`config.mk`:
```
export PLATFORM = ihp-sg13g2
export DESIGN_NAME = hazard_ctrl_flat
export DESIGN_NICKNAME = d
export VERILOG_FILES = /design/src/rtl/hazard_ctrl_if.sv /design/src/rtl/hazard_ctrl.sv /design/src/flat_wrapper.sv
export SDC_FILE = /design/constraint.sdc
export NUM_CORES = 1
export LEC_CHECK = 0
export ABC_AREA = 1
export BUFFER_PORTS_ARGS = -buffer_cell sg13g2_buf_2
export CAP_MARGIN = 20
export CORE_ASPECT_RATIO = 0.9
export CORE_MARGIN = 20
export CORE_UTILIZATION = 25
export DETAILED_ROUTE_END_ITERATION = 10
export GPL_ROUTABILITY_DRIVEN = 0
export REMOVE_ABC_BUFFERS = 1
export SKIP_CTS_REPAIR_TIMING = 1
export SLEW_MARGIN = 20
export SYNTH_ARGS = -nofsm -noshare
export SYNTH_HDL_FRONTEND = slang
export SYNTH_SLANG_ARGS = --single-unit
```
`constraint.sdc`:
```
create_clock -name clk -period 5.4 [get_ports clk]
set_clock_uncertainty 0.1 [all_clocks]
set_input_delay 0.54 -clock clk [delete_from_list [all_inputs] [get_ports clk]]
set_output_delay 0.54 -clock clk [all_outputs]
set_load 0.02 [all_outputs]
```
`src/rtl/hazard_ctrl_if.sv`:
```
// Bundle of pipeline hazard inputs and stage control outputs exchanged
// between the core datapath (master) and the hazard controller (slave).
interface hazard_ctrl_if #(
    parameter int REGADDR_WIDTH = 3,
    parameter int CNT_WIDTH     = 16
);
    logic [REGADDR_WIDTH-1:0] id_rs;
    logic [REGADDR_WIDTH-1:0] id_rt;
    logic                     id_uses_rs;
    logic                     id_uses_rt;
    logic                     ex_mem_read;
    logic                     ex_reg_write;
    logic [REGADDR_WIDTH-1:0] ex_rd;
    logic                     ex_branch_taken;
    logic                     mem_req;
    logic                     mem_ready;
    logic                     pc_write;
    logic                     if_id_write;
    logic                     if_id_flush;
    logic                     id_ex_flush;
    logic                     id_ex_hold;
    logic                     ex_mem_hold;
    logic                     mem_timeout;
    logic [CNT_WIDTH-1:0]     stall_count;
    logic [CNT_WIDTH-1:0]     flush_count;

    // Datapath side: reports hazards, consumes stage controls.
    modport master (
        output id_rs, id_rt, id_uses_rs, id_uses_rt,
        output ex_mem_read, ex_reg_write, ex_rd, ex_branch_taken,
        output mem_req, mem_ready,
        input  pc_write, if_id_write, if_id_flush, id_ex_flush,
        input  id_ex_hold, ex_mem_hold, mem_timeout, stall_count, flush_count
    );

    // Controller side.
    modport slave (
        input  id_rs, id_rt, id_uses_rs, id_uses_rt,
        input  ex_mem_read, ex_reg_write, ex_rd, ex_branch_taken,
        input  mem_req, mem_ready,
        output pc_write, if_id_write, if_id_flush, id_ex_flush,
        output id_ex_hold, ex_mem_hold, mem_timeout, stall_count, flush_count
    );
endinterface

```
`src/rtl/hazard_ctrl.sv`:
```
// Hazard and stall controller for the 5-stage core: resolves load-use,
// taken-branch and memory-wait hazards, detects memory-wait timeouts and
// keeps saturating stall/flush counters.
module hazard_ctrl #(
    parameter int REGADDR_WIDTH = 3,
    parameter int TIMEOUT       = 16,
    parameter int CNT_WIDTH     = 16
) (
    input  logic         clk,
    input  logic         reset_n,
    hazard_ctrl_if.slave hz
);
    typedef enum logic [1:0] {RUN, WAIT, FAULT} state_t;

    state_t               state_reg;
    logic [7:0]           wait_cnt_reg;
    logic                 mem_timeout_reg;
    logic [CNT_WIDTH-1:0] stall_count_reg;
    logic [CNT_WIDTH-1:0] flush_count_reg;

    logic freeze;
    logic load_use;
    logic mem_stall;
    logic pc_write;
    logic if_id_write;
    logic if_id_flush;
    logic id_ex_flush;
    logic id_ex_hold;
    logic ex_mem_hold;

    assign mem_stall = hz.mem_req & ~hz.mem_ready;
    assign freeze    = mem_stall | (state_reg == FAULT);

    // Register 0 is hard-wired, so a load targeting it never creates a hazard.
    assign load_use = hz.ex_mem_read & hz.ex_reg_write
                    & (hz.ex_rd != REGADDR_WIDTH'(0))
                    & ((hz.id_uses_rs & (hz.id_rs == hz.ex_rd))
                     | (hz.id_uses_rt & (hz.id_rt == hz.ex_rd)));

    // Prioritised stage controls: freeze > branch > load-use. While reset is
    // asserted the outputs show the quiet RUN values regardless of inputs.
    always_comb begin
        pc_write    = 1'b1;
        if_id_write = 1'b1;
        if_id_flush = 1'b0;
        id_ex_flush = 1'b0;
        id_ex_hold  = 1'b0;
        ex_mem_hold = 1'b0;
        if (reset_n) begin
            if (freeze) begin
                pc_write    = 1'b0;
                if_id_write = 1'b0;
                id_ex_hold  = 1'b1;
                ex_mem_hold = 1'b1;
            end else if (hz.ex_branch_taken) begin
                // A dependent instruction in ID is squashed, so load-use is moot.
                if_id_flush = 1'b1;
                id_ex_flush = 1'b1;
            end else if (load_use) begin
                pc_write    = 1'b0;
                if_id_write = 1'b0;
                id_ex_flush = 1'b1;
            end
        end
    end

    // Memory-wait FSM with timeout detection; FAULT is left only by reset.
    always_ff @(posedge clk or negedge reset_n) begin
        if (!reset_n) begin
            state_reg       <= RUN;
            wait_cnt_reg    <= 8'd0;
            mem_timeout_reg <= 1'b0;
        end else begin
            case (state_reg)
                RUN: begin
                    if (mem_stall) begin
                        state_reg    <= WAIT;
                        wait_cnt_reg <= 8'd1;
                    end
                end
                WAIT: begin
                    if (hz.mem_ready) begin
                        state_reg    <= RUN;
                        wait_cnt_reg <= 8'd0;
                    end else if (wait_cnt_reg == 8'(TIMEOUT - 1)) begin
                        state_reg       <= FAULT;
                        mem_timeout_reg <= 1'b1;
                    end else begin
                        wait_cnt_reg <= wait_cnt_reg + 8'd1;
                    end
                end
                FAULT: begin
                    mem_timeout_reg <= 1'b1;
                end
                default: begin
                    state_reg    <= RUN;
                    wait_cnt_reg <= 8'd0;
                end
            endcase
        end
    end

    // Saturating performance counters; they keep counting in FAULT.
    always_ff @(posedge clk or negedge reset_n) begin
        if (!reset_n) begin
            stall_count_reg <= '0;
            flush_count_reg <= '0;
        end else begin
            if (!pc_write && (stall_count_reg != '1))
                stall_count_reg <= stall_count_reg + 1'b1;
            if (if_id_flush && (flush_count_reg != '1))
                flush_count_reg <= flush_count_reg + 1'b1;
        end
    end

    assign hz.pc_write    = pc_write;
    assign hz.if_id_write = if_id_write;
    assign hz.if_id_flush = if_id_flush;
    assign hz.id_ex_flush = id_ex_flush;
    assign hz.id_ex_hold  = id_ex_hold;
    assign hz.ex_mem_hold = ex_mem_hold;
    assign hz.mem_timeout = mem_timeout_reg;
    assign hz.stall_count = stall_count_reg;
    assign hz.flush_count = flush_count_reg;
endmodule

```
`src/flat_wrapper.sv`:
```
// flat-port wrapper written by rule: the top's interface ports become plain ports
module hazard_ctrl_flat 
#(
    parameter int REGADDR_WIDTH = 3,
    parameter int TIMEOUT       = 16,
    parameter int CNT_WIDTH     = 16
)
  (clk, reset_n, hz_id_rs, hz_id_rt, hz_id_uses_rs, hz_id_uses_rt, hz_ex_mem_read, hz_ex_reg_write, hz_ex_rd, hz_ex_branch_taken, hz_mem_req, hz_mem_ready, hz_pc_write, hz_if_id_write, hz_if_id_flush, hz_id_ex_flush, hz_id_ex_hold, hz_ex_mem_hold, hz_mem_timeout, hz_stall_count, hz_flush_count);
  hazard_ctrl_if #(.REGADDR_WIDTH(REGADDR_WIDTH), .CNT_WIDTH(CNT_WIDTH)) hz_i ();
  input  logic clk;
  input  logic reset_n;
  input wire logic [$bits(hz_i.id_rs)-1:0] hz_id_rs;
  input wire logic [$bits(hz_i.id_rt)-1:0] hz_id_rt;
  input wire logic [$bits(hz_i.id_uses_rs)-1:0] hz_id_uses_rs;
  input wire logic [$bits(hz_i.id_uses_rt)-1:0] hz_id_uses_rt;
  input wire logic [$bits(hz_i.ex_mem_read)-1:0] hz_ex_mem_read;
  input wire logic [$bits(hz_i.ex_reg_write)-1:0] hz_ex_reg_write;
  input wire logic [$bits(hz_i.ex_rd)-1:0] hz_ex_rd;
  input wire logic [$bits(hz_i.ex_branch_taken)-1:0] hz_ex_branch_taken;
  input wire logic [$bits(hz_i.mem_req)-1:0] hz_mem_req;
  input wire logic [$bits(hz_i.mem_ready)-1:0] hz_mem_ready;
  output wire logic [$bits(hz_i.pc_write)-1:0] hz_pc_write;
  output wire logic [$bits(hz_i.if_id_write)-1:0] hz_if_id_write;
  output wire logic [$bits(hz_i.if_id_flush)-1:0] hz_if_id_flush;
  output wire logic [$bits(hz_i.id_ex_flush)-1:0] hz_id_ex_flush;
  output wire logic [$bits(hz_i.id_ex_hold)-1:0] hz_id_ex_hold;
  output wire logic [$bits(hz_i.ex_mem_hold)-1:0] hz_ex_mem_hold;
  output wire logic [$bits(hz_i.mem_timeout)-1:0] hz_mem_timeout;
  output wire logic [$bits(hz_i.stall_count)-1:0] hz_stall_count;
  output wire logic [$bits(hz_i.flush_count)-1:0] hz_flush_count;
  assign hz_i.id_rs = hz_id_rs;
  assign hz_i.id_rt = hz_id_rt;
  assign hz_i.id_uses_rs = hz_id_uses_rs;
  assign hz_i.id_uses_rt = hz_id_uses_rt;
  assign hz_i.ex_mem_read = hz_ex_mem_read;
  assign hz_i.ex_reg_write = hz_ex_reg_write;
  assign hz_i.ex_rd = hz_ex_rd;
  assign hz_i.ex_branch_taken = hz_ex_branch_taken;
  assign hz_i.mem_req = hz_mem_req;
  assign hz_i.mem_ready = hz_mem_ready;
  assign hz_pc_write = hz_i.pc_write;
  assign hz_if_id_write = hz_i.if_id_write;
  assign hz_if_id_flush = hz_i.if_id_flush;
  assign hz_id_ex_flush = hz_i.id_ex_flush;
  assign hz_id_ex_hold = hz_i.id_ex_hold;
  assign hz_ex_mem_hold = hz_i.ex_mem_hold;
  assign hz_mem_timeout = hz_i.mem_timeout;
  assign hz_stall_count = hz_i.stall_count;
  assign hz_flush_count = hz_i.flush_count;
  hazard_ctrl #(.REGADDR_WIDTH(REGADDR_WIDTH), .TIMEOUT(TIMEOUT), .CNT_WIDTH(CNT_WIDTH)) u_core (.clk(clk), .reset_n(reset_n), .hz(hz_i));
endmodule
```
==> results of run 1 <==
==> cell usage after synthesis (2+ instances only) <==
library cell  number
dfrbpq_1          43
nand3_1           41
nand2_1           40
inv_1             38
nand2_2           35
o21ai_1           14
xnor2_1           14
a21oi_1           12
nor2_1            12
nor2b_1           11
nor3_1             6
xor2_1             6
nand4_1            5
nor3_2             5
buf_1              4
nand2b_1           4
buf_4              3
a22oi_1            2
and2_1             2
buf_8              2
==> per-stage QoR <==
step           setup WS (ns)  utilization [%]  std cells  instance area [sq um]  total power [mW]
4_1_cts                 2.99             30.8        379                   5230             0.829
3_5_place_dp            3.00             29.4        365                   5000             0.614
5_1_grt                 2.68             30.8        379                   5230             0.855
6_report                3.00             30.8        379                   5230             0.822
2_1_floorplan           3.24                -        293                   4370             0.561
3_3_place_gp            3.17             29.4        365                   5000             0.609
==> critical path, delay by kind of cell (launching register included) <==
kind | cells | cell delay, ns
buf+inv | 1 | 0.22
flops | 1 | 0.24
simple gates | 10 | 1.74
==> kinds of logic (layout without fill, tap and decap cells) <==
family	count (synthesis)	in the layout	share of synthesized area, %
xor gates and xnor gates	20	20	6.46
AOI/OAI and AO/OA	29	29	6.02
buffers and inverters	47	124	7.27
DFF	43	43	46.9
and+or+nand+nor	163	163	33.3
==> worst max-delay path by stage <==
stage / slack [ns] / cells after the start / endpoint / startpoint
after CTS: 2.99 / 11 / u_core.hz.stall_count[7]$_DFFE_PN0P_ / u_core.hz.stall_count[0]$_DFFE_PN0P_
after floorplan: 3.24 / 6 / hz_id_ex_flush / hz_mem_ready
after global placement: 3.17 / 11 / u_core.hz.stall_count[8]$_DFFE_PN0P_ / u_core.hz.stall_count[0]$_DFFE_PN0P_
final: 3.00 / 11 / u_core.hz.stall_count[7]$_DFFE_PN0P_ / u_core.hz.stall_count[0]$_DFFE_PN0P_
after global routing: 2.68 / 11 / u_core.hz.stall_count[8]$_DFFE_PN0P_ / u_core.hz.stall_count[2]$_DFFE_PN0P_
after detailed placement: 3.00 / 11 / u_core.hz.stall_count[7]$_DFFE_PN0P_ / u_core.hz.stall_count[0]$_DFFE_PN0P_
==> cell usage in the layout, fill, tap and decap left out <==
cell type  count
nor3_1         6
nand4_1        5
o21ai_1       14
nor2b_2        1
nor2b_1       11
buf_2         56
nand2b_1       4
nand3_1       41
a22oi_1        2
nand2_2       35
inv_1         43
xor2_1         6
nand2_1       40
nor2_1        12
a21oi_1       12
xnor2_1       14
buf_1         16
or2_1          1
dfrbpq_1      43
nor3_2         5
and2_1         2
a21o_1         1
buf_8          9
==> power breakdown <==
part	switching [mW]	internal (mW)
sequential	0.0236	0.467
combinational	0.0692	0.0478
clock	0.0881	0.125
==> metal layers <==
layer	part of all wire, %	global-route usage, %
Metal4	0.90	0
Metal5	0	0
Metal3	48	6.99
Metal2	51	9.55
==> cell type report <==
| cell class | count | share of cell area (%) |
|---|---|---|
| flip-flops and latches | 43 | 40.2 |
| clock buffers | 9 | 4.06 |
| multi-input cells | 212 | 39.3 |
| clock inverters | 5 | 0.520 |
| inverters | 38 | 3.95 |
| repair buffers | 72 | 11.9 |
==> results.yml, run 1 <==
floorplanning:
  die_w_microns: 181
  dieArea_sq_um: 30300
  fp-row-count: 32
  io_pins: 57
  tap_cells: 0
  chipHeight_microns: 167
  core_sq_um: 17000
  initial_core_util_pct: 26.4
route:
  wl_metal2_microns: 4570
  drt.antenna.violating_nets: 0
  wl_metal4_microns: 80
  dr_total_vias: 2156
  dr.first_iter.drc_count: 101
  route.detailed.drc: 0
  viasPerCell: 5.69
  wl_metal3_microns: 4240
  wire_per_inst_microns: 23.4
  wl_microns: 8880
  drtPass1Iterations: 4
critical_path:
  cp_data_required_time_ns: 5.36
  worst-path-max-fanout: 8
  critPathKind: "reg -> reg"
  r2r-end: "u_core.hz.stall_count[7]$_DFFE_PN0P_"
  r2r_start: "u_core.hz.stall_count[0]$_DFFE_PN0P_"
  cpMostUsedCell: "nor3_2"
  cp.arrival_ns: 2.36
  setup.worst_path.end_class: "register"
  cpMaxStageDelayCell: "nand3_1"
  ff2ff_path_depth: 11
  startpoint_type: "register"
  cpPeakStageDelay_ns: 0.30
  reg2reg_slack_ns: 3.00
  crit_chain: "nand2_2 > nor3_2 > nand4_1 > nor3_2 > nand3_1 > nor3_2 > nand3_1 > nand2_2 > buf_1 > nand2_1 > nand2_1"
job:
  maxCapViolations: 0
sta:
  tns_ns: 0
  worst_slew_pin_slew_ns: 0.326
  layout_min_cycle_time_ns: 2.40
  whs_ns: 0.191
  clock.fmax_mhz: 416
  drv_slew: 0
  rsz0062_at_grt: "false"
  max_slew_margin_pct: 87.0
  report.final.setup_viol: 0
  final.period_utilization_pct: 44.5
  drv_fanout: 0
  hold_violations: 0
layout:
  num_antenna_cells: 0
  fin_nets: 394
  area_delta_synth_final_pct: 16.6
  regArea_sq_um: 2110
  drive_above_1_share_pct: 28.0
  fillers: 1161
  multiInputGateArea_sq_um: 2060
global_routing:
  grt_overflow: 0
  gr-usage-all-layers_pct: 4.07
  grt_max_degree: 9
  antenna_found_initial: 0
  grt_pass1_vias: 2250
  grt_pass1_wl_microns: 14100
cts:
  cts_buffers: 9
  h-tree-depth: 3
  clkLatencyLatePin_ns: 0.17
  cts.clk_slew.worst_paths_ns: 0.03
  cts.path.max_buffers: 2
  cts_tree: "done"
  cts.sinks: 43
  cts_root_buf: "buf_8"
yosys:
  yosys-top-cells-area: "dfrbpq_1, nand2_2, nand3_1, nand2_1, inv_1"
  yosysUniqueCellTypes: 23
  syn_area_per_cell_sq_um: 14.9
  synthFlopType: "dfrbpq_1"
  netlist_area_sq_um: 4490
  ys_ff_latch: 43
  yosysWarnings: 1
  ys_seq_area_share_pct: 46.9
  synth_top_area_share_pct: 46.9
  synth_largest_area_cell: "dfrbpq_1"
  synth_cells: 302
pwr:
  leakagePower_nw: 754
  ir_worst_vdd_mv: 1.68
  power_density_nw_per_um2: 157
outcome:
  status: "completed"
min_path:
  min_to: "u_core.wait_cnt_reg[7]$_DFFE_PN0P_"
  hold_depth: 2
  hold_class: "reg -> reg"
  hold_start: "u_core.wait_cnt_reg[7]$_DFFE_PN0P_"
place:
  port_buffers: 56
  dp_hpwl_microns: 7010
(Power assumes the default switching activity.)
==> run 2, diff against run 1 <==
clock period = 2.02 ns   (was 5.4 ns; I/O delays follow)
==> results.yml, run 2 (synthesis results as in run 1) <==
route:
  dr.first_iter.drc_count: 70
  drt.antenna.violating_nets: 0
  route.detailed.drc: 0
  viasPerCell: 5.40
  drtPass1Iterations: 4
  wl_metal4_microns: 36
  wl_metal2_microns: 4500
  wire_per_inst_microns: 22.6
  wl_microns: 8780
  dr_total_vias: 2101
  wl_metal3_microns: 4240
layout:
  drive_above_1_share_pct: 28.5
  area_delta_synth_final_pct: 18.5
  num_antenna_cells: 0
  final_common_cell: "buf_2"
  fin_nets: 404
  mostFrequentLayoutCells: "buf_2, inv_1, dfrbpq_1, nand3_1, nand2_1"
  fillers: 1172
floorplanning:
  dieArea_sq_um: 30300
  chipHeight_microns: 167
  fp-row-count: 32
  tap_cells: 0
  core_sq_um: 17000
  die_w_microns: 181
  io_pins: 57
  initial_core_util_pct: 26.4
place:
  dp_hpwl_microns: 7050
  port_buffers: 56
global_routing:
  antenna_found_initial: 0
  grt_pass1_wl_microns: 14100
  grt_max_degree: 9
  grt_pass1_vias: 2240
  gr-usage-all-layers_pct: 4.03
  grt_overflow: 0
job:
  maxCapViolations: 0
cts:
  h-tree-depth: 3
  cts_tree: "done"
  cts_root_buf: "buf_8"
  cts.clk_slew.worst_paths_ns: 0.03
  clkLatencyLatePin_ns: 0.17
  cts_buffers: 9
  cts.path.max_buffers: 2
  cts.sinks: 43
sta:
  drv_slew: 0
  report.final.setup_viol: 0
  worst_slew_pin_slew_ns: 0.290
  max_slew_margin_pct: 88.5
  rsz0062_at_grt: "false"
  whs_ns: 0.157
  layout_min_cycle_time_ns: 1.80
  final.period_utilization_pct: 89.3
  drv_fanout: 0
  clock.fmax_mhz: 555
  hold_violations: 0
pwr:
  p_switching_mw: 0.460
  power_frac_clock_pct: 25.5
  power_density_nw_per_um2: 409
  leakagePower_nw: 747
  ir_worst_vdd_mv: 11.7
  finalPower_mw: 2.17
  comb_power_share_pct: 14.1
  intPower_mw: 1.71
  p_seq_share_pct: 60.4
  p_sw_share_pct: 21.2
critical_path:
  worst-path-max-fanout: 8
  reg2reg_slack_ns: 0.22
  cp.arrival_ns: 1.76
  setup.worst_path.end_class: "register"
  critPathKind: "reg -> reg"
  startpoint_type: "register"
  cp_data_required_time_ns: 1.97
min_path:
  hold_class: "in -> reg"
outcome:
  status: "completed"
run 2: final timing paths:
| kind | startpoint | endpoint | cells after the start |
|---|---|---|---|
| worst max-delay path | u_core.hz.stall_count[0]$_DFFE_PN0P_ | u_core.hz.stall_count[2]$_DFFE_PN0P_ | 11 |
| worst min-delay path | hz_mem_req | u_core.state_reg[0]$_DFFE_PN0P_ | 3 |
| worst max register to register | u_core.hz.stall_count[0]$_DFFE_PN0P_ | u_core.hz.stall_count[2]$_DFFE_PN0P_ | 11 |
| worst min register to register | u_core.wait_cnt_reg[7]$_DFFE_PN0P_ | u_core.wait_cnt_reg[7]$_DFFE_PN0P_ | 2 |
| max in group asynchronous | reset_n | u_core.hz.flush_count[11]$_DFFE_PN0P_ | 2 |
| min in group asynchronous | reset_n | u_core.hz.stall_count[0]$_DFFE_PN0P_ | 1 |
run 2: metal layers:
| metal | up-vias | GRT usage, % | part of all wire, % |
|---|---|---|---|
| Metal5 | - | 0 | 0 |
| Metal4 | 0 | 0 | 0.41 |
| Metal3 | 6 | 7.08 | 48 |
| Metal2 | 922 | 9.25 | 51 |
| Metal1 | 1173 | - | - |
run 2: power groups by stage:
| stage | logic [mW] | clock network, mW | registers (mW) |
|---|---|---|---|
| 2_1_floorplan | 0.149 | 0 | 1.35 |
| 3_3_place_gp | 0.308 | 0 | 1.32 |
| 3_5_place_dp | 0.312 | 0 | 1.33 |
| 4_1_cts | 0.315 | 0.572 | 1.32 |
| 5_1_grt | 0.338 | 0.602 | 1.33 |
| 6_report | 0.306 | 0.555 | 1.31 |
run 2: final cells by class:
cell class / count / area, sq um / share of cell area [%]
sequential: 43 / 2110 / 39.6
inverter: 38 / 207 / 3.89
clock buffer: 9 / 212 / 3.99
clock inverter: 5 / 27.2 / 0.511
multi-input combinational: 212 / 2060 / 38.7
timing repair buffer: 82 / 711 / 13.4
run 2: stage by stage:
stage	cell area (sq um)	cells	TNS [ns]	setup slack [ns]	util (%)
floorplan	4370	293	-2.44	-0.139	-
global placement	5050	371	0	0.104	29.7
detailed placement	5050	371	0	0.102	29.7
CTS	5290	385	0	0.0875	31.1
global route	5320	389	0	0.0151	31.3
finish	5320	389	0	0.217	31.3
run 2: worst max-delay path, cell delays in order (launching register included):
cell and delay, ns:
dfrbpq_1 0.24, nand2_2 0.10, nor3_2 0.10, nand4_1 0.16
nor3_2 0.15, nand3_1 0.13, nor3_2 0.15, nand3_1 0.14
buf_1 0.16, buf_2 0.14, nand3_1 0.06, nand2_1 0.06
==> run 3, diff against run 2 <==
ABC_AREA = unset   (was 1)
==> results.yml, run 3 <==
layout:
  drive_above_1_share_pct: 22.4
  fillers: 1063
  final_common_cell: "buf_2"
  design_area_sq_um: 4710
  mostFrequentLayoutCells: "buf_2, dfrbpq_1, xnor2_1, inv_1, nand2_1"
  fin_nets: 318
  finalNonFillerCells: 303
  regArea_sq_um: 2110
  multiInputGateArea_sq_um: 1790
  num_antenna_cells: 0
  area_delta_synth_final_pct: 15.5
route:
  route.detailed.drc: 0
  dr_total_vias: 1783
  drt.antenna.violating_nets: 0
  wl_metal3_microns: 3300
  wl_metal4_microns: 75
  wl_metal2_microns: 4440
  dr.first_iter.drc_count: 52
  drtPass1Iterations: 4
  wl_microns: 7820
  wire_per_inst_microns: 25.8
  viasPerCell: 5.88
job:
  maxCapViolations: 0
critical_path:
  setup.worst_path.end_class: "register"
  cp_data_required_time_ns: 2.02
  cp.arrival_ns: 1.53
  worst-path-max-fanout: 8
  critPathKind: "reg -> reg"
  startpoint_type: "register"
  reg2reg_slack_ns: 0.49
yosys:
  synthFlopType: "dfrbpq_1"
  synth_cells: 231
  yosysWarnings: 1
  yosysMostFrequentCell: "dfrbpq_1"
  netlist_area_sq_um: 4080
  ys_ff_latch: 43
  synthTopCellsByCount: "dfrbpq_1, xnor2_1, nand2_1"
  ys_seq_area_share_pct: 51.7
  yosys-top-cells-area: "dfrbpq_1, xnor2_1, nand4_1, o21ai_1, nand2_1"
  syn_area_per_cell_sq_um: 17.6
  yosysUniqueCellTypes: 30
  synth_largest_area_cell: "dfrbpq_1"
  synth_top_area_share_pct: 51.7
global_routing:
  antenna_found_initial: 0
  grt_pass1_wl_microns: 11800
  grt_overflow: 0
  grt_max_degree: 9
  gr-usage-all-layers_pct: 3.79
  grt_pass1_vias: 1740
cts:
  h-tree-depth: 3
  clkLatencyLatePin_ns: 0.23
  cts_buffers: 9
  cts.path.max_buffers: 2
  cts.clk_slew.worst_paths_ns: 0.04
  cts.sinks: 43
  cts_tree: "done"
  cts_root_buf: "buf_4"
place:
  pre_cts_slack_ns: 0.360
  dp.cells: 289
  place_area_sq_um: 4550
  port_buffers: 56
  dp_hpwl_microns: 6250
floorplanning:
  core_sq_um: 15700
  initial_core_util_pct: 25.9
  dieArea_sq_um: 28100
  io_pins: 57
  tap_cells: 0
  chipHeight_microns: 161
  fp-row-count: 31
  die_w_microns: 175
pwr:
  ir_worst_vdd_mv: 2.61
  p_seq_share_pct: 68.0
  intPower_mw: 1.56
  p_switching_mw: 0.399
  power_frac_clock_pct: 18.3
  comb_power_share_pct: 13.7
  power_density_nw_per_um2: 415
  p_sw_share_pct: 20.4
  leakagePower_nw: 707
sta:
  max_slew_margin_pct: 85.6
  setup_slack_ns: 0.488
  rsz0062_at_grt: "false"
  hold_violations: 0
  final.period_utilization_pct: 75.8
  worst_slew_pin_slew_ns: 0.360
  clock.fmax_mhz: 653
  tns_ns: 0
  report.final.setup_viol: 0
  drv_slew: 0
  layout_min_cycle_time_ns: 1.53
  drv_fanout: 0
min_path:
  hold_class: "in -> reg"
outcome:
  status: "completed"
## run 3: critical path, stage by stage (launching register included)
cell and delay [ns]:
dfrbpq_1 0.25, nor2b_2 0.07, o21ai_1 0.21, nand3_1 0.38, buf_1 0.22, nand4_1 0.08
xnor2_1 0.09
## run 3: power groups by stage
stage | registers (mW) | logic [mW] | clock network [mW]
2_1_floorplan | 1.38 | 0.101 | 0
4_1_cts | 1.33 | 0.274 | 0.370
5_1_grt | 1.34 | 0.293 | 0.404
3_3_place_gp | 1.35 | 0.268 | 0
3_5_place_dp | 1.35 | 0.273 | 0
6_report | 1.33 | 0.268 | 0.359
## run 3: through the flow
stage	power [mW]	hold WS, ns	utilization, %
5_1_grt	2.04	0.0957	29.9
4_1_cts	1.98	0.0990	29.9
3_5_place_dp	1.62	0.178	28.9
3_3_place_gp	1.61	0.181	28.9
6_report	1.96	0.112	29.9
2_1_floorplan	1.48	0.162	-
## run 3: cell type report
cell class | instances | area share, %
Clock buffer | 9 | 2.77
Clock inverter | 5 | 0.578
Inverter | 13 | 1.50
Multi-Input combinational cell | 166 | 37.9
Sequential cell | 43 | 44.7
Timing Repair Buffer | 67 | 12.5
## run 3: cell families after synthesis
kind of cell | Yosys count | share of synthesized area, %
AO/OA/AOI/OAI | 27 | 6.59
XOR/XNOR | 33 | 11.8
buffers and inverters | 22 | 4.50
flip-flops | 43 | 51.7
multiplexers | 4 | 1.78
AND/OR/NAND/NOR | 102 | 23.7
## run 3: final timing paths
kind / startpoint / endpoint / cells past startpoint
setup / recovery: u_core.state_reg[0]$_DFFE_PN0P_ / u_core.hz.stall_count[8]$_DFFE_PN0P_ / 6
hold / removal: hz_mem_ready / u_core.state_reg[0]$_DFFE_PN0P_ / 3
setup reg to reg: u_core.state_reg[0]$_DFFE_PN0P_ / u_core.hz.stall_count[8]$_DFFE_PN0P_ / 6
hold reg to reg: u_core.hz.flush_count[3]$_DFFE_PN0P_ / u_core.hz.flush_count[3]$_DFFE_PN0P_ / 1
max in group asynchronous: reset_n / u_core.hz.stall_count[10]$_DFFE_PN0P_ / 5
min in group asynchronous: reset_n / u_core.state_reg[0]$_DFFE_PN0P_ / 2
## run 3: routing by layer
| metal | part of all wire, % | global-route usage (%) | vias up |
|---|---|---|---|
| Metal1 | - | - | 967 |
| Metal2 | 57 | 9.71 | 798 |
| Metal3 | 42 | 5.91 | 18 |
| Metal4 | 0.96 | 0 | 0 |
| Metal5 | 0 | 0 | - |
